**src/rtl/store_buffer_pkg.sv**
```systemverilog
// ============================================================================
//  Module   : store_buffer_pkg
//  Purpose  : Shared definitions for the store buffer: memory access length
//             encodings, a bytes-of-length helper (also used by the data
//             memory and the MEM stage) and the load-data extension helper.
//  Ports    : none (package)
//  Revision : 1.0 - initial release
// ============================================================================
`default_nettype none

package store_buffer_pkg;

  // Access length encodings shared by the MEM stage, store buffer and memory
  localparam logic [1:0] LEN_NONE = 2'b00;
  localparam logic [1:0] LEN_BYTE = 2'b01;
  localparam logic [1:0] LEN_HALF = 2'b10;
  localparam logic [1:0] LEN_WORD = 2'b11;

  // Number of bytes touched by an access of the given length (0..4)
  function automatic logic [2:0] len_bytes(input logic [1:0] len);
    logic [2:0] n;
    case (len)
      LEN_BYTE: n = 3'd1;
      LEN_HALF: n = 3'd2;
      LEN_WORD: n = 3'd4;
      default:  n = 3'd0;
    endcase
    return n;
  endfunction

  // Select the low bytes of a buffered word for a forwarded load and extend
  // them to 32 bits; word loads pass the full word untouched.
  function automatic logic [31:0] load_extend(input logic [31:0] data,
                                              input logic [1:0]  len,
                                              input logic        sign);
    logic [31:0] r;
    case (len)
      LEN_BYTE: r = {{24{sign & data[7]}},  data[7:0]};
      LEN_HALF: r = {{16{sign & data[15]}}, data[15:0]};
      default:  r = data;
    endcase
    return r;
  endfunction

endpackage : store_buffer_pkg

`default_nettype wire

```
**src/rtl/store_buffer_sb_range_overlap.sv**
```systemverilog
// ============================================================================
//  Module   : sb_range_overlap
//  Purpose  : Compares one buffered store's byte range against a load's byte
//             range. Reports whether they intersect and whether the store
//             starts at the load address and covers every byte of the load.
//  Ports    : entry_address/entry_length - buffered store range
//             load_address/load_length   - load range
//             overlap                    - ranges share at least one byte
//             exact_cover                - same start, store at least as wide
//  Revision : 1.0 - initial release
// ============================================================================
`default_nettype none

module sb_range_overlap
  import store_buffer_pkg::*;
#(
  parameter int AW = 32
) (
  input  logic [AW-1:0] entry_address,
  input  logic [1:0]    entry_length,
  input  logic [AW-1:0] load_address,
  input  logic [1:0]    load_length,
  output logic          overlap,
  output logic          exact_cover
);

  // Ranges are half-open [start, end). Two spare bits keep an access that
  // ends exactly at the top of memory from wrapping back to address zero.
  logic [AW+1:0] entry_start;
  logic [AW+1:0] entry_end;
  logic [AW+1:0] load_start;
  logic [AW+1:0] load_end;
  logic [2:0]    entry_bytes;
  logic [2:0]    load_bytes;

  assign entry_bytes = len_bytes(entry_length);
  assign load_bytes  = len_bytes(load_length);

  assign entry_start = {2'b00, entry_address};
  assign load_start  = {2'b00, load_address};
  assign entry_end   = entry_start + {{(AW-1){1'b0}}, entry_bytes};
  assign load_end    = load_start  + {{(AW-1){1'b0}}, load_bytes};

  // A zero-length access touches nothing and can never intersect.
  assign overlap = (entry_bytes != 3'd0) && (load_bytes != 3'd0) &&
                   (entry_start < load_end) && (load_start < entry_end);

  assign exact_cover = (load_bytes != 3'd0) &&
                       (entry_address == load_address) &&
                       (entry_bytes >= load_bytes);

endmodule : sb_range_overlap

`default_nettype wire

```
**src/rtl/store_buffer.sv**
```systemverilog
// ============================================================================
//  Module   : store_buffer
//  Purpose  : In-order store buffer between the MEM stage and the data memory
//             write port. Committed stores are queued and drained one per
//             cycle; loads are checked against every buffered store and are
//             either forwarded (exact cover by the youngest overlapping
//             store) or stalled (any other overlap).
//  Ports    : SYS_clk, SYS_reset (sync, active-low)
//             ST_*   - store request in, ST_ready back-pressure
//             SB_drain_en - 0 holds the queue, SB_empty - queue empty
//             LD_*   - load probe in, forward hit/data and stall out
//             MEM_write_* - data memory write port (length 00 = idle)
//  Revision : 1.0 - initial release
// ============================================================================
`default_nettype none

module store_buffer
  import store_buffer_pkg::*;
#(
  parameter int DEPTH = 4,
  parameter int AW    = 32
) (
  input  logic          SYS_clk,
  input  logic          SYS_reset,
  // store side
  input  logic          ST_valid,
  output logic          ST_ready,
  input  logic [AW-1:0] ST_address,
  input  logic [31:0]   ST_data,
  input  logic [1:0]    ST_length,
  // drain control / status
  input  logic          SB_drain_en,
  output logic          SB_empty,
  // load probe
  input  logic          LD_valid,
  input  logic [AW-1:0] LD_address,
  input  logic [1:0]    LD_length,
  input  logic          LD_signed,
  output logic          LD_forward_hit,
  output logic [31:0]   LD_forward_data,
  output logic          LD_stall,
  // data memory write port
  output logic [1:0]    MEM_write_length,
  output logic [AW-1:0] MEM_write_address,
  output logic [31:0]   MEM_write_data
);

  localparam int PW = $clog2(DEPTH);
  localparam int CW = PW + 1;
  localparam logic [CW-1:0] DEPTH_COUNT = CW'(DEPTH);

  // --------------------------------------------------------------------------
  // Entry storage and queue bookkeeping
  // --------------------------------------------------------------------------
  logic [DEPTH-1:0] ent_valid;
  logic [AW-1:0]    ent_address [DEPTH];
  logic [31:0]      ent_data    [DEPTH];
  logic [1:0]       ent_length  [DEPTH];

  logic [PW-1:0]    head;
  logic [PW-1:0]    tail;
  logic [CW-1:0]    count;

  logic             not_full;
  logic             push;
  logic             pop;

  assign not_full = (count < DEPTH_COUNT);

  // The full check uses the pre-pop count: a slot freed by this cycle's pop
  // only becomes available next cycle. Zero-length stores are accepted and
  // silently dropped.
  assign push = SYS_reset & ST_valid & not_full & (ST_length != LEN_NONE);
  assign pop  = SYS_reset & SB_drain_en & (count != '0);

  always_ff @(posedge SYS_clk) begin
    if (!SYS_reset) begin
      head      <= '0;
      tail      <= '0;
      count     <= '0;
      ent_valid <= '0;
    end else begin
      if (push) begin
        ent_valid[tail]   <= 1'b1;
        ent_address[tail] <= ST_address;
        ent_data[tail]    <= ST_data;
        ent_length[tail]  <= ST_length;
        tail              <= tail + 1'b1;
      end
      // With count in (0, DEPTH) head and tail differ, so a same-cycle push
      // and pop never touch the same slot.
      if (pop) begin
        ent_valid[head] <= 1'b0;
        head            <= head + 1'b1;
      end
      case ({push, pop})
        2'b10:   count <= count + 1'b1;
        2'b01:   count <= count - 1'b1;
        default: count <= count;
      endcase
    end
  end

  // --------------------------------------------------------------------------
  // Store-side status and memory write port
  // --------------------------------------------------------------------------
  assign ST_ready          = SYS_reset & not_full;
  assign SB_empty          = ~SYS_reset | (count == '0);
  assign MEM_write_length  = pop ? ent_length[head] : LEN_NONE;
  assign MEM_write_address = ent_address[head];
  assign MEM_write_data    = ent_data[head];

  // --------------------------------------------------------------------------
  // Per-entry overlap detection against the load
  // --------------------------------------------------------------------------
  logic [DEPTH-1:0] ent_overlap;
  logic [DEPTH-1:0] ent_cover;

  generate
    for (genvar i = 0; i < DEPTH; i++) begin : g_overlap
      sb_range_overlap #(
        .AW (AW)
      ) u_overlap (
        .entry_address (ent_address[i]),
        .entry_length  (ent_length[i]),
        .load_address  (LD_address),
        .load_length   (LD_length),
        .overlap       (ent_overlap[i]),
        .exact_cover   (ent_cover[i])
      );
    end
  endgenerate

  // --------------------------------------------------------------------------
  // Youngest overlapping entry: walk backwards from the slot just before tail
  // and take the first live entry that overlaps. Only that entry decides
  // between forward and stall, so an older partial overlap hidden behind a
  // younger exact cover does not stall the load.
  // --------------------------------------------------------------------------
  logic          pick_found;
  logic [PW-1:0] pick_idx;
  logic [PW-1:0] scan_idx;

  always_comb begin
    pick_found = 1'b0;
    pick_idx   = '0;
    scan_idx   = '0;
    for (int k = 0; k < DEPTH; k++) begin
      scan_idx = tail - PW'(k + 1);
      if (!pick_found && ent_valid[scan_idx] && ent_overlap[scan_idx]) begin
        pick_found = 1'b1;
        pick_idx   = scan_idx;
      end
    end
  end

  logic load_conflict;

  assign load_conflict   = SYS_reset & LD_valid & pick_found;
  assign LD_forward_hit  = load_conflict &  ent_cover[pick_idx];
  assign LD_stall        = load_conflict & ~ent_cover[pick_idx];
  assign LD_forward_data = LD_forward_hit ?
                           load_extend(ent_data[pick_idx], LD_length, LD_signed) :
                           32'h0000_0000;

endmodule : store_buffer

`default_nettype wire

```
**config.mk**
```make
export PLATFORM = ihp-sg13g2
export DESIGN_NAME = store_buffer
export DESIGN_NICKNAME = d
export VERILOG_FILES = /design/src/rtl/store_buffer_pkg.sv /design/src/rtl/store_buffer_sb_range_overlap.sv /design/src/rtl/store_buffer.sv
export SDC_FILE = /design/constraint.sdc
export NUM_CORES = 1
export LEC_CHECK = 0
export BUFFER_PORTS_ARGS = -buffer_cell sg13g2_buf_4
export CORE_ASPECT_RATIO = 1.5
export CORE_MARGIN = 25
export CORE_UTILIZATION = 64
export CTS_BUF_LIST = sg13g2_buf_4 sg13g2_buf_8 sg13g2_buf_16
export CTS_CLUSTER_DIAMETER = 50
export DETAILED_ROUTE_END_ITERATION = 8
export PLACE_DENSITY = 0.85
export SYNTH_ARGS = -nofsm -noshare
export SYNTH_HDL_FRONTEND = slang
export SYNTH_SLANG_ARGS = --single-unit
```
**constraint.sdc**
```tcl
create_clock -name SYS_clk -period 8.9 [get_ports SYS_clk]
set_clock_uncertainty 0.15 [all_clocks]
set_input_delay 0.89 -clock SYS_clk [delete_from_list [all_inputs] [get_ports SYS_clk]]
set_output_delay 0.89 -clock SYS_clk [all_outputs]
set_load 0.01 [all_outputs]
```
# == Yosys cells after proc, flatten, opt, wreduce, memory -nomap -nowiden ==
# Memory sizes are Yosys's and may differ from the RTL's. A register that Yosys moved wholly into a read port is not among the register bits.
# Cells that the tools add are included.
# totals
register_bits,11
mem_bits_rw,264
in_bits,106
out_inout_bits,102
elab_cells,171
memories,3
# classes
n_addsub,12
order_cmp,21
eq_ne,21
muxes,51
bitwise_logic,18
reduce_logical,41
# mem_list
name,words,width,rd,rd_ports_with_merged_regs,write_ports,line,source
ent_address,4,32,5,1,1,store_buffer.sv:56,logic [AW-1:0] ent_address [DEPTH];
ent_data,4,32,2,1,1,store_buffer.sv:57,logic [31:0] ent_data [DEPTH];
ent_length,4,2,5,1,1,store_buffer.sv:58,logic [1:0] ent_length [DEPTH];
# ops
op,n
32-bit by 34-bit less-than comparator with 1-bit output,8
32-bit by 3-bit adder with 33-bit output,5
32-bit == test,4
32-bit one-hot mux with 2 select lines,1
3-bit one-hot mux with 3 select lines,5
32-bit two-way mux,1
1-bit logical AND,29
"2-bit == test, second input constant",11
2-bit two-way mux,11
1-bit binary-select mux with 2-bit select,9
"2-bit by 3-bit less-than comparator with 1-bit output, second input constant",6
1-bit two-way mux,18
3-bit nonzero test,6
1-bit AND,12
"2-bit by 1-bit == test with 1-bit output, second input constant",6
3-bit >= comparator,4
4-bit two-way mux,3
3-bit one-hot mux with 2 select lines,1
"2-bit by 1-bit adder with 2-bit output, second input constant",2
4-bit AND,1
1-bit demux with 2-bit select,2
"2-bit by 1-bit >= comparator with 1-bit output, second input constant",2
4-bit NOT,1
4-bit OR,1
10 further kinds,15

# == Depth between registers and ports, before layout ==
# Gate-level depths: netlist of run 1.
# An unclocked memory read counts as a cell.
# logic_depth
word_depth,27
ltp_mapped,28
depth_no_buf,18

# == Cells and area by module ==
# From an unflattened synthesis of run 1, not the netlist that was laid out.
# unflattened
cells_unflattened,3731
area_unflattened_um2,51817.3
# modules_own_cells
module,instances,cells_each,area_per_inst_um2,seq_area_each_um2
sb_range_overlap,4,716,6817.8,0.0
store_buffer,1,867,24546.3,13569.9

# == Least setup slack after synthesis of run 1 ==
# OpenSTA, ideal clock, no wires.
# synth_path
path_kind,in2out
startpoint,input LD_address[3]
endpoint,output LD_forward_data[21]
t_arrival_ps,3745
required_time_ps,7860
setup_slack_ps,4115
cell_stages,26
n_path_buf,8
cell_sequence,buf_4 nand4_1 buf_4 a21o_1 buf_4 nor3_1 xnor2_1 buf_4 nor3_1 or3_1 nor4_2 a221oi_1 a21o_1 a221oi_1 nor4_2 buf_2 and2_1 o21ai_1 and4_2 buf_16 mux4_1 nor2b_2 o21ai_1 buf_8 buf_16 a21oi_2
# synth_via
elab_chain_len,24
elab_cells_between_ends,64
cone_classes,add/sub (1); order compare (8); eq/ne (4); mux (20); bitwise (4); reduce/logical (26); memory (1)
# synth_lines
element,line,source
start: declaration,store_buffer.sv:36,"input logic [AW-1:0] LD_address,"
32-bit by 3-bit adder with 33-bit output,store_buffer_sb_range_overlap.sv:42,"assign load_end = load_start + {{(AW-1){1'b0}}, load_bytes};"
32-bit by 34-bit less-than comparator with 1-bit output,store_buffer_sb_range_overlap.sv:46,(entry_start < load_end) && (load_start < entry_end);
1-bit logical AND,store_buffer_sb_range_overlap.sv:45,assign overlap = (entry_bytes != 3'd0) && (load_bytes != 3'd0) &&
1-bit logical AND,store_buffer_sb_range_overlap.sv:46,
1-bit binary-select mux with 2-bit select,store_buffer.sv:150,if (!pick_found && ent_valid[scan_idx] && ent_overlap[scan_idx]) begin
1-bit two-way mux (implied by the code),store_buffer.sv:150,
1-bit logical AND,store_buffer.sv:150,
1-bit two-way mux,store_buffer.sv:150,
[... 7 more ...],--,
1-bit two-way mux,store_buffer.sv:150,
1-bit zero test,store_buffer.sv:150,
1-bit logical AND (2 in a row),store_buffer.sv:150,
2-bit two-way mux,store_buffer.sv:150,
memory read 4 x 32 bit / 1-bit binary-select mux with 2-bit select (equally long branches),--,
1-bit AND (tied with other cells),store_buffer_pkg.sv:39,"LEN_HALF: r = {{16{sign & data[15]}}, data[15:0]};"
32-bit one-hot mux with 2 select lines / 1-bit AND (equally long branches),"store_buffer_pkg.sv:37, store_buffer.sv:160",
32-bit two-way mux (*),store_buffer.sv:162,assign LD_forward_data = LD_forward_hit ?
end: declaration,store_buffer.sv:40,"output logic [31:0] LD_forward_data,"
# Every way passes the cells marked *; elsewhere a longest branch is shown, timed or not. The select of a mux whose other input is x is not followed.

# == Worst setup path in the final report of run 1 ==
# layout_path
startpoint,input LD_address[8]
endpoint,output LD_forward_data[26]
# The elaborated chain is that of the path after synthesis.

==> results of run 1 <==
-- flip-flops by register name, summed over array words and instances, names as in the netlist, named ones only --
register,cells
ent_address,128
head,2
ent_length,8
tail,2
ent_data,128
count,3
ent_valid,4
-- final cells by class --
type,instances,area (um2),area share [%]
repair buffers,554,5523,9.921
flip-flops and latches,277,13570,24.38
inverters,129,702.2,1.261
clock inverters,7,65.32,0.1173
clock buffers,53,2382,4.279
tie cells,277,2010,3.611
multi-input cells,2715,31420,56.43
-- logic make-up after synthesis --
| logic type | after synthesis |
|---|---|
| other | 1 |
| flip-flops | 277 |
| AND/OR/NAND/NOR | 1363 |
| XOR/XNOR | 213 |
| multiplexers | 337 |
| AO/OA/AOI/OAI | 802 |
| buffers and inverters | 639 |
-- layout by cell type, fill, tap and decap left out, types with 69 or more instances in the layout --
cell	netlist	layout
sg13g2_a21oi_1	203	203
sg13g2_a221oi_1	83	83
sg13g2_a22oi_1	101	101
sg13g2_and2_1	74	74
sg13g2_buf_1	315	347
sg13g2_buf_4	71	207
sg13g2_dfrbpq_1	277	277
sg13g2_inv_1	129	131
sg13g2_mux2_1	254	254
sg13g2_mux4_1	83	83
sg13g2_nand2_1	306	306
sg13g2_nand2b_1	73	73
sg13g2_nand3_1	133	133
sg13g2_nand4_1	99	99
sg13g2_nor2_1	245	245
sg13g2_nor2b_1	69	69
sg13g2_nor3_1	110	110
sg13g2_o21ai_1	344	344
sg13g2_tiehi	1	277
sg13g2_xnor2_1	153	153
-- final timing paths --
kind                                    start                  end  slack (ps)  cells past startpoint
worst min-delay path             ent_valid[3]         ent_valid[3]         160                      2
worst max register to register       count[2]   ent_address[1][19]        6240                     10
worst max-delay path            LD_address[8]  LD_forward_data[26]        1790                     22
worst min register to register   ent_valid[3]         ent_valid[3]         160                      2
-- power by group --
part           switching [mW]  internal (mW)
logic                   0.933          0.667
registers               0.208           2.01
clock network           0.421          0.863
total                    1.56           3.54
-- critical path: stages --
cell             delay [ps]
sg13g2_buf_4            100
sg13g2_nand4_1          490
sg13g2_nor4_2           500
sg13g2_nand4_1          530
sg13g2_nor2_1           400
sg13g2_nor2_2           150
sg13g2_a21o_1           140
sg13g2_a221oi_1         260
sg13g2_and2_1           170
sg13g2_nand4_1          170
sg13g2_nand2_1           70
sg13g2_a221oi_1         110
sg13g2_o21ai_1          120
sg13g2_and4_2           280
sg13g2_buf_1            310
sg13g2_mux4_1           360
sg13g2_nor2b_2          120
sg13g2_o21ai_1          160
sg13g2_buf_1            210
sg13g2_buf_1            290
sg13g2_a21oi_2          120
sg13g2_buf_4            100
-- through the flow --
step | utilization, % | power (mW) | instances | hold slack [ps] | instance area [um2]
after global placement | 68.33 | 3.711 | 3952 | 148.5 | 53220
after floorplan | - | 3.270 | 3908 | 136.2 | 52640
after detailed placement | 68.33 | 3.747 | 3952 | 159.5 | 53220
after global routing | 71.47 | 5.272 | 4012 | 190.1 | 55670
final | 71.47 | 5.100 | 4012 | 164.6 | 55670
after CTS | 71.47 | 5.045 | 4012 | 167.1 | 55670
-- routing by layer --
| layer | vias up | global-route usage, % | routed length, um | part of all wire, % |
|---|---|---|---|---|
| Metal1 | 13540 | - | - | - |
| Metal2 | 14160 | 42.07 | 63230 | 43 |
| Metal4 | 84 | 5.346 | 26190 | 18 |
| Metal5 | - | 0 | 742 | 0.51 |
| Metal3 | 2643 | 22.63 | 55480 | 38 |
==> reports/qor.tcl, run 1 <==
set qor(status) {finished clean}
set qor(detailedPlacementHpwl_um) 117800
set qor(fin_crit_sh_pct) 79.94
set qor(final_max_slew_viol_count) 0
set qor(fill_cells) 3703
set qor(critPathKind) {primary input to primary output}
set qor(timing.critical_path.arrival_ps) 6070
set qor(cts_hold_buf) 0
set qor(inserted_tap_cell_count) 0
set qor(flow.area_growth_from_synthesis_pct) 9.936
set qor(die_h_um) 394.5
set qor(tns_ps) 0
set qor(place.gp.congestion) 0.6506
set qor(slew_headroom_pct) 65.28
set qor(timing.hold.worst.class) {flip-flop to flip-flop}
set qor(dominantRegCellSynth) {sg13g2_dfrbpq_1}
set qor(synth_xor_xnor_area_share_pct) 6.106
set qor(grt_antenna_before_repair) 0
set qor(cp-end-kind) {primary output}
set qor(synth_top_cells_by_count) {sg13g2_o21ai_1, sg13g2_buf_1, sg13g2_nand2_1}
set qor(worst-path-max-fanout) 8
set qor(quantity_of_gates_resized_following_cts) 0
set qor(yosys.cell_types.count) 40
set qor(initial_utilization_pct) 65.01
set qor(compound_gate_fraction_of_synth_area_pct) 16.17
set qor(setup-violations-final) 0
set qor(final.min_clock_period_ps) 7114
set qor(detail_route.iter0.violations) 3537
set qor(yosys_warnings) 1
set qor(grt_start_max_net_pins) 9
set qor(hold_violations) 0
set qor(synthesized_area_per_cell_um2) 13.94
set qor(postRouteAntennaNets) 0
set qor(grt_pass1_wl_um) 211900
set qor(top_cells_by_area_synth) {sg13g2_dfrbpq_1, sg13g2_mux2_1, sg13g2_mux4_1}
set qor(max_slew.worst_pin.slew_ps) 870.7
set qor(number_of_global_route_vias_before_repair) 27650
set qor(num_rows) 90
set qor(yosys-mux-area-fraction_pct) 15.35
set qor(drv_fanout) 0
set qor(clock.fmax_mhz) 140.6
set qor(cts.path.max_buffers) 3
set qor(post_synth_inst_count) 3632
set qor(post_synth_and_or_nand_nor_area_fraction_pct) 24.42
set qor(numCtsBuffers) 49
set qor(wirelength_um) 145600
set qor(postSynthRegisterBits) 277
set qor(setup_repair_after_global_routing_missed_its_margin) {false}
set qor(drtPass1Iterations) 5
set qor(vdd_ir_drop_max_v) 0.002821
set qor(vias_per_cell) 7.582
set qor(overflow) 0
set qor(post-cts-setup-buffer-count) 0
set qor(final_nets) 4109
set qor(start_kind) {primary input}
set qor(yosys.cell_count.top_type) {sg13g2_o21ai_1}
set qor(route.vias.total) 30420
set qor(die_x_um) 279.7
set qor(clkSlewWorstSetupHoldPaths_ps) 20
set qor(synth_area_um2) 50640
set qor(power_density_nw_per_um2) 91.61
set qor(cts_htree_levels) 3
set qor(maxCapViolCount) 0
set qor(pre_cts_ws_ps) 2044
set qor(fp.dieArea_um2) 110300
set qor(drcViolationCount) 0
set qor(clock_sinks) 277
set qor(leakage_nw) 1718
set qor(insertion_delay_ps) 270
set qor(io_buffer_count) 207
set qor(avgRoutedWirePerCell_um) 36.30
set qor(tritoncts) {done}
set qor(layout_setup_ws_ps) 1786
set qor(floorplan.io_pins) 208
set qor(grt_use_total_pct) 16.89
set qor(seq_area_frac_synth_pct) 26.80
set qor(yosys.area.top_type_share_pct) 26.80
set qor(antenna_cells_inserted) 0
set qor(synth_comb_area_leader) {simple AND/OR/NAND/NOR gates}
set qor(core_area_um2) 77890
set qor(drive_gt1_share_pct) 7.627
set qor(worstPathRequired_ps) 7860
set qor(netlist.top_cell.by_area) {sg13g2_dfrbpq_1}
set qor(clock-root-buffer) {sg13g2_buf_16}
Note: power is estimated with default switching activity, not from simulation.
==> run 2: changes to the inputs <==
--- a/config.mk
+++ b/config.mk
@@ -8,11 +8,11 @@
 export BUFFER_PORTS_ARGS = -buffer_cell sg13g2_buf_4
 export CORE_ASPECT_RATIO = 1.5
 export CORE_MARGIN = 25
-export CORE_UTILIZATION = 64
+export CORE_UTILIZATION = 63
 export CTS_BUF_LIST = sg13g2_buf_4 sg13g2_buf_8 sg13g2_buf_16
 export CTS_CLUSTER_DIAMETER = 50
 export DETAILED_ROUTE_END_ITERATION = 8
-export PLACE_DENSITY = 0.85
+export PLACE_DENSITY = 0.84
 export SYNTH_ARGS = -nofsm -noshare
 export SYNTH_HDL_FRONTEND = slang
 export SYNTH_SLANG_ARGS = --single-unit
==> constraint.sdc (replaced) <==
create_clock -name SYS_clk -period 7.3 [get_ports SYS_clk]
set_clock_uncertainty 0.15 [all_clocks]
set_input_delay 0.73 -clock SYS_clk [delete_from_list [all_inputs] [get_ports SYS_clk]]
set_output_delay 0.73 -clock SYS_clk [all_outputs]
set_load 0.01 [all_outputs]
==> run 2 against run 1 <==
Against the previous run:
- setup slack lost 1200 ps
- global-route usage shrank 0.42 points
- highest routed layer unchanged
- critical endpoint is now LD_forward_data[28]
- die area grew 1.3%
- first-iteration DRC count grew 11%
- clock power grew 22%
- core utilization shrank 1.3 points
==> reports/qor.tcl, run 2 (synthesis results as in run 1) <==
set qor(final-seq-area_um2) 13570 ;# unchanged
set qor(grt_util_metal3_pct) 21.43 ;# -1.2 points
set qor(fill_cells) 3823 ;# +3.2%
set qor(critPathKind) {primary input to primary output}
set qor(gr-max-usage-layer) {Metal2}
set qor(worst-path-max-fanout) 8 ;# unchanged
set qor(clkSlewWorstSetupHoldPaths_ps) 20 ;# about the same
set qor(layout.cells.most_common) {sg13g2_buf_1}
set qor(worst-r2r-setup-slack_ps) 4560 ;# -1680 ps
set qor(slew_headroom_pct) 68.92 ;# +3.6 points
set qor(vias_per_cell) 7.590 ;# +0.11%
set qor(antenna_cells_inserted) 0 ;# unchanged
set qor(final_util_pct) 70.18 ;# -1.3 points
set qor(die_h_um) 397.2 ;# +0.69%
set qor(detailedPlacementHpwl_um) 119900 ;# +1.7%
set qor(hold_violations) 0 ;# unchanged
set qor(wl_metal2_um) 63900 ;# +1.1%
set qor(setup-violations-final) 0 ;# unchanged
set qor(numCtsBuffers) 49 ;# unchanged
set qor(clock_sinks) 277 ;# unchanged
set qor(place.gp.congestion) 0.6493 ;# -0.20%
set qor(setup_repair_after_global_routing_missed_its_margin) {false}
set qor(global_route.usage.metal4_pct) 5.435 ;# +0.089 points
set qor(detail_route.iter0.violations) 3934 ;# +11%
set qor(drv_fanout) 0 ;# unchanged
set qor(final_design_area_no_fill_um2) 55730 ;# +0.11%
set qor(multiInputGateArea_um2) 31420 ;# unchanged
set qor(maxCapViolCount) 0 ;# unchanged
set qor(grt_antenna_before_repair) 0 ;# unchanged
set qor(overflow) 0 ;# unchanged
set qor(cp-end-kind) {primary output}
set qor(quantity_of_gates_resized_following_cts) 0 ;# unchanged
set qor(largest_registers) {ent_address (128), ent_data (128), ent_length (8)}
set qor(wirelength_um) 147300 ;# +1.1%
set qor(max_slew.worst_pin.slew_ps) 779.3 ;# -91.34 ps
set qor(num_rows) 91 ;# +1.1%
set qor(status) {finished clean}
set qor(placed_area_um2) 53270 ;# about the same
set qor(number_of_global_route_vias_before_repair) 27140 ;# -1.9%
set qor(worstPathRequired_ps) 6420 ;# -1440 ps
set qor(final.min_clock_period_ps) 6724
set qor(metal2_usage_pct) 41.70 ;# -0.37 points
set qor(drcViolationCount) 0 ;# unchanged
set qor(floorplan.io_pins) 208 ;# unchanged
set qor(detailroute.wirelength.metal3_um) 55130 ;# -0.63%
set qor(vdd_ir_drop_max_v) 0.004769 ;# +69%
set qor(power_density_nw_per_um2) 111.7 ;# +22%
set qor(core_area_um2) 79420 ;# +2.0%
set qor(tritoncts) {done}
set qor(avgRoutedWirePerCell_um) 36.64 ;# +0.95%
set qor(final_max_slew_viol_count) 0 ;# unchanged
set qor(flow.area_growth_from_synthesis_pct) 10.06
set qor(final_nets) 4115 ;# +0.15%
set qor(drtPass1Iterations) 5 ;# unchanged
set qor(final_cell_mix) {sg13g2_buf_1, sg13g2_o21ai_1, sg13g2_nand2_1}
set qor(post-cts-setup-buffer-count) 0 ;# unchanged
set qor(fin_crit_sh_pct) 92.11
set qor(fp.dieArea_um2) 111800 ;# +1.3%
set qor(start_kind) {primary input}
set qor(route.vias.total) 30510 ;# +0.29%
set qor(initial_utilization_pct) 63.76 ;# -1.2 points
set qor(inserted_tap_cell_count) 0 ;# unchanged
set qor(clock-root-buffer) {sg13g2_buf_16}
set qor(cts.path.max_buffers) 3 ;# unchanged
set qor(die_x_um) 281.5 ;# +0.65%
set qor(grt_use_total_pct) 16.47 ;# -0.42 points
set qor(timing.hold.worst.class) {flip-flop to flip-flop}
set qor(timing.critical_path.arrival_ps) 5840 ;# -230 ps
set qor(clock.fmax_mhz) 148.7
set qor(leakage_nw) 1805 ;# +5.1%
set qor(finalPower_mw) 6.227 ;# +22%
set qor(grt_pass1_wl_um) 212600 ;# +0.30%
set qor(drive_gt1_share_pct) 7.639 ;# +0.012 points
set qor(postRouteAntennaNets) 0 ;# unchanged
set qor(cts_htree_levels) 3 ;# unchanged
set qor(wl_metal4_um) 27740 ;# +5.9%
set qor(tns_ps) 0 ;# unchanged
set qor(grt_start_max_net_pins) 9 ;# unchanged
set qor(cts_hold_buf) 0 ;# unchanged
set qor(insertion_delay_ps) 280 ;# about the same
set qor(io_buffer_count) 207 ;# unchanged
run 2: cell types whose count changed in the layout (fill, tap and decap cells not counted), sizes merged:
cell  before  now
buf      607  614
run 2: layout make-up:
type                            count  share of cell area [%]
Inverter                          129                   1.260
Clock inverter                      7                  0.1107
Tie cell                          277                   3.607
Sequential cell                   277                   24.35
Timing Repair Buffer              560                   9.988
Multi-Input combinational cell   2715                   56.37
Clock buffer                       54                   4.317
run 2: final timing paths:
check,cells past startpoint,end,from
setup / recovery,26,LD_forward_data[28],LD_address[3]
hold / removal,2,ent_valid[3],ent_valid[3]
setup reg to reg,8,ent_data[2][5],tail[1]
hold reg to reg,2,ent_valid[3],ent_valid[3]
run 2: layer usage:
layer	part of all wire [%]	vias up
Metal1	-	13560
Metal2	43	14020
Metal3	37	2829
Metal4	19	97
Metal5	0.34	-
run 2: critical path, stage by stage:
cell and delay [ps]:
sg13g2_buf_4 100, sg13g2_nand4_1 490, sg13g2_a21oi_1 420, sg13g2_buf_1 210, sg13g2_buf_1 230, sg13g2_buf_1 200
sg13g2_a21oi_1 140, sg13g2_o21ai_1 120, sg13g2_nand3_1 90, sg13g2_nor4_1 180, sg13g2_o21ai_1 140, sg13g2_a221oi_1 220
sg13g2_a21o_1 190, sg13g2_a221oi_1 100, sg13g2_nor4_2 290, sg13g2_nand2b_1 160, sg13g2_nand3_1 90, sg13g2_nand3_1 160
sg13g2_buf_1 240, sg13g2_buf_1 270, sg13g2_buf_1 260, sg13g2_buf_1 260, sg13g2_mux2_1 220, sg13g2_a22oi_1 140
sg13g2_a21oi_2 90, sg13g2_buf_4 100
run 2: power by group:
group | internal [mW] | switching [mW] | total (mW)
clock network | 1.06 | 0.508 | 1.57
logic | 0.812 | 1.14 | 1.95
registers | 2.45 | 0.260 | 2.71
total | 4.32 | 1.91 | 6.23
run 2: through the flow:
stage | instances | worst slack, ps | hold slack (ps)
after floorplan | 3908 | 2835 | 136.2
after global placement | 3958 | 1047 | 148.3
after detailed placement | 3958 | 841.9 | 154.5
after CTS | 4019 | 826.9 | 161.5
after global routing | 4019 | 422.8 | 170.2
final | 4019 | 575.9 | 158.2
==> run 3: changes to the inputs <==
--- a/config.mk
+++ b/config.mk
@@ -5,6 +5,7 @@
 export SDC_FILE = /design/constraint.sdc
 export NUM_CORES = 1
 export LEC_CHECK = 0
+export ABC_AREA = 1
 export BUFFER_PORTS_ARGS = -buffer_cell sg13g2_buf_4
 export CORE_ASPECT_RATIO = 1.5
 export CORE_MARGIN = 25
@@ -12,7 +13,7 @@
 export CTS_BUF_LIST = sg13g2_buf_4 sg13g2_buf_8 sg13g2_buf_16
 export CTS_CLUSTER_DIAMETER = 50
 export DETAILED_ROUTE_END_ITERATION = 8
-export PLACE_DENSITY = 0.84
+export PLACE_DENSITY = 0.85
 export SYNTH_ARGS = -nofsm -noshare
 export SYNTH_HDL_FRONTEND = slang
 export SYNTH_SLANG_ARGS = --single-unit
==> run 3 against run 2 <==
Against the previous run:
- non-clock buffer count is 104 lower
- combinational power is 14% lower
- register-to-register slack better by 20 ps
- first-iteration DRC count is 19% lower
- clock power is 5% lower
- via count is 5.2% lower
- largest cell class unchanged
==> reports/qor.tcl, run 3 <==
set qor(postSynthRegisterBits) 277 ;# unchanged
set qor(vias_per_cell) 6.611 ;# -13%
set qor(yosys.cell_types.count) 40 ;# unchanged
set qor(clkSlewWorstSetupHoldPaths_ps) 20 ;# about the same
set qor(dominantRegCellSynth) {sg13g2_dfrbpq_1}
set qor(fp.dieArea_um2) 100600 ;# -10%
set qor(drcViolationCount) 0 ;# unchanged
set qor(slew_headroom_pct) 82.14 ;# +13 points
set qor(max_slew.worst_pin.slew_ps) 447.9 ;# -331.5 ps
set qor(worstPathRequired_ps) 6420 ;# about the same
set qor(floorplan.io_pins) 208 ;# unchanged
set qor(netlist.top_cell.by_area) {sg13g2_dfrbpq_1}
set qor(yosys.area.top_type_share_pct) 30.38 ;# +3.6 points
set qor(top_cells_by_area_synth) {sg13g2_dfrbpq_1, sg13g2_nand2_1, sg13g2_a21oi_1}
set qor(yosys_warnings) 1 ;# unchanged
set qor(insertion_delay_ps) 270 ;# about the same
set qor(final_cell_mix) {sg13g2_nand2_1, sg13g2_inv_1, sg13g2_a21oi_1}
set qor(layout.cells.most_common) {sg13g2_nand2_1}
set qor(postRouteAntennaNets) 0 ;# unchanged
set qor(post_synth_inst_count) 3956 ;# +8.9%
set qor(grt_start_max_net_pins) 9 ;# unchanged
set qor(grt_pass1_wl_um) 187600 ;# -12%
set qor(power_density_nw_per_um2) 119.8 ;# +7.2%
set qor(synth_area_um2) 44680 ;# -12%
set qor(grt_antenna_before_repair) 0 ;# unchanged
set qor(setup-violations-final) 0 ;# unchanged
set qor(largest_registers) {ent_address (128), ent_data (128), ent_length (8)}
set qor(avgRoutedWirePerCell_um) 29.11 ;# -21%
set qor(cts_htree_levels) 3 ;# unchanged
set qor(seq_area_frac_synth_pct) 30.38 ;# +3.6 points
set qor(critical_path.max_stage_delay_ps) 340 ;# -150 ps
set qor(clock_sinks) 277 ;# unchanged
set qor(cts.path.max_buffers) 3 ;# unchanged
set qor(pre_cts_ws_ps) 614.5 ;# -227.4 ps
set qor(final-instance-count-excl-fill) 4375 ;# +8.9%
set qor(fin_crit_sh_pct) 91.73 ;# -0.38 points
set qor(cts_hold_buf) 0 ;# unchanged
set qor(detail_route.iter0.violations) 3168 ;# -19%
set qor(clock-root-buffer) {sg13g2_buf_16}
set qor(route.vias.total) 28920 ;# -5.2%
set qor(leakage_nw) 1433 ;# -21%
set qor(critPathKind) {flip-flop to primary output}
set qor(path_common_cell) {sg13g2_nand3_1}
set qor(worst-path-max-fanout) 8 ;# unchanged
set qor(tritoncts) {done}
set qor(status) {finished clean}
set qor(worst_path_max_delay_cell) {sg13g2_nor4_2}
set qor(quantity_of_gates_resized_following_cts) 0 ;# unchanged
set qor(drive_gt1_share_pct) 7.863 ;# +0.22 points
set qor(grt_use_total_pct) 16.04 ;# -0.44 points
set qor(detailedPlacementHpwl_um) 105100 ;# -12%
set qor(tns_ps) 0 ;# unchanged
set qor(flow.area_growth_from_synthesis_pct) 13.41
set qor(die_x_um) 267.4 ;# -5.0%
set qor(final.min_clock_period_ps) 6696 ;# -27.85 ps
set qor(drv_fanout) 0 ;# unchanged
set qor(wirelength_um) 127300 ;# -14%
set qor(final_nets) 4472 ;# +8.7%
set qor(placed_cells) 4313 ;# +9.0%
set qor(final_max_slew_viol_count) 0 ;# unchanged
set qor(die_h_um) 376.2 ;# -5.3%
set qor(hold_violations) 0 ;# unchanged
set qor(layout_setup_ws_ps) 603.8 ;# +27.85 ps
set qor(synth_top_cells_by_count) {sg13g2_nand2_1, sg13g2_inv_1, sg13g2_a21oi_1}
set qor(maxCapViolCount) 0 ;# unchanged
set qor(initial_utilization_pct) 64.09 ;# +0.33 points
set qor(number_of_global_route_vias_before_repair) 25730 ;# -5.2%
set qor(start_kind) {flip-flop}
set qor(timing.hold.worst.class) {flip-flop to flip-flop}
set qor(place.gp.congestion) 0.6381 ;# -1.7%
set qor(numCtsBuffers) 46 ;# -6.1%
set qor(synthesized_area_per_cell_um2) 11.29 ;# -19%
set qor(drtPass1Iterations) 5 ;# unchanged
set qor(io_buffer_count) 207 ;# unchanged
set qor(post-cts-setup-buffer-count) 0 ;# unchanged
set qor(setup_repair_after_global_routing_missed_its_margin) {false}
set qor(core_area_um2) 69710 ;# -12%
set qor(overflow) 0 ;# unchanged
set qor(inserted_tap_cell_count) 0 ;# unchanged
set qor(cp-end-kind) {primary output}
set qor(num_rows) 85 ;# -6.6%
set qor(antenna_cells_inserted) 0 ;# unchanged
set qor(yosys.cell_count.top_type) {sg13g2_nand2_1}
set qor(vdd_ir_drop_max_v) 0.002337 ;# -51%
set qor(timing.critical_path.arrival_ps) 5820 ;# -20 ps
set qor(clock.fmax_mhz) 149.3 ;# +0.42%
## run 3: cell count changes after synthesis, sizes merged, moves of 57 or more
cell,change
xnor2,-72
inv,+218
nand2,+744
nor2,+67
buf,-140
o21ai,-57
mux2,-253
a21oi,+116
a22oi,+101
mux4,-83
nor4,-58
nand4,-57
nand3,+97
a221oi,-74
## run 3: worst paths after layout
path              cells past startpoint               from  slack [ps]                 end
setup reg to reg                     12           count[2]        4580   ent_address[2][5]
setup / recovery                     36  ent_address[3][0]         600  LD_forward_data[4]
hold reg to reg                       1            head[1]         130        ent_valid[2]
hold / removal                        1            head[1]         130        ent_valid[2]
## run 3: worst max-delay path: cells and delay by family, from the launching register on
family | cells | cell delay, ps
AND/OR/NAND/NOR | 26 | 3820
AO/OA/AOI/OAI | 2 | 210
flip-flops | 1 | 290
XOR/XNOR | 1 | 100
buffers and inverters | 7 | 1090
## run 3: layout make-up
class                   count  area (um2)
clock buffers              51        2270
tie cells                 277        2010
multi-input cells        2961       26000
fillers                  3640       19040
repair buffers            456        4821
clock inverters             6       45.36
flip-flops and latches    277       13570
inverters                 347        1956
## run 3: where the power goes
part,switching [mW],internal [mW]
combinational,1.00,0.678
sequential,0.389,2.51
clock,0.486,1.00
total,1.87,4.19
## run 3: layer usage
layer / GRT usage, % / routed length (um) / part of all wire [%] / vias to the layer above
Metal5: 0.07472 / 981 / 0.77 / -
Metal1: - / - / - / 13650
Metal4: 3.721 / 22160 / 17 / 127
Metal2: 41.14 / 56200 / 44 / 12820
Metal3: 21.64 / 48000 / 38 / 2326
## run 3: cells by family (layout without fill, tap and decap cells)
| group | count (synthesis) | after routing | synth area share, % |
|---|---|---|---|
| AOI/OAI and AO/OA | 839 | 839 | 18.08 |
| xor gates and xnor gates | 102 | 102 | 3.314 |
| buffers and inverters | 717 | 860 | 11.42 |
| DFF | 277 | 277 | 30.38 |
| muxes | 1 | 1 | 0.04062 |
| other | 1 | 277 | 0.01625 |
| and+or+nand+nor | 2019 | 2019 | 36.75 |
## run 3: metrics by stage
stage	total power, mW	hold slack [ps]	utilization (%)	instance area (um2)
floorplan	3.930	96.98	-	46680
finish	6.069	129.0	72.69	50670
detailed placement	4.524	106.4	69.31	48310
global placement	4.488	107.1	69.31	48310
global route	6.309	139.6	72.69	50670
CTS	6.014	129.8	72.63	50630
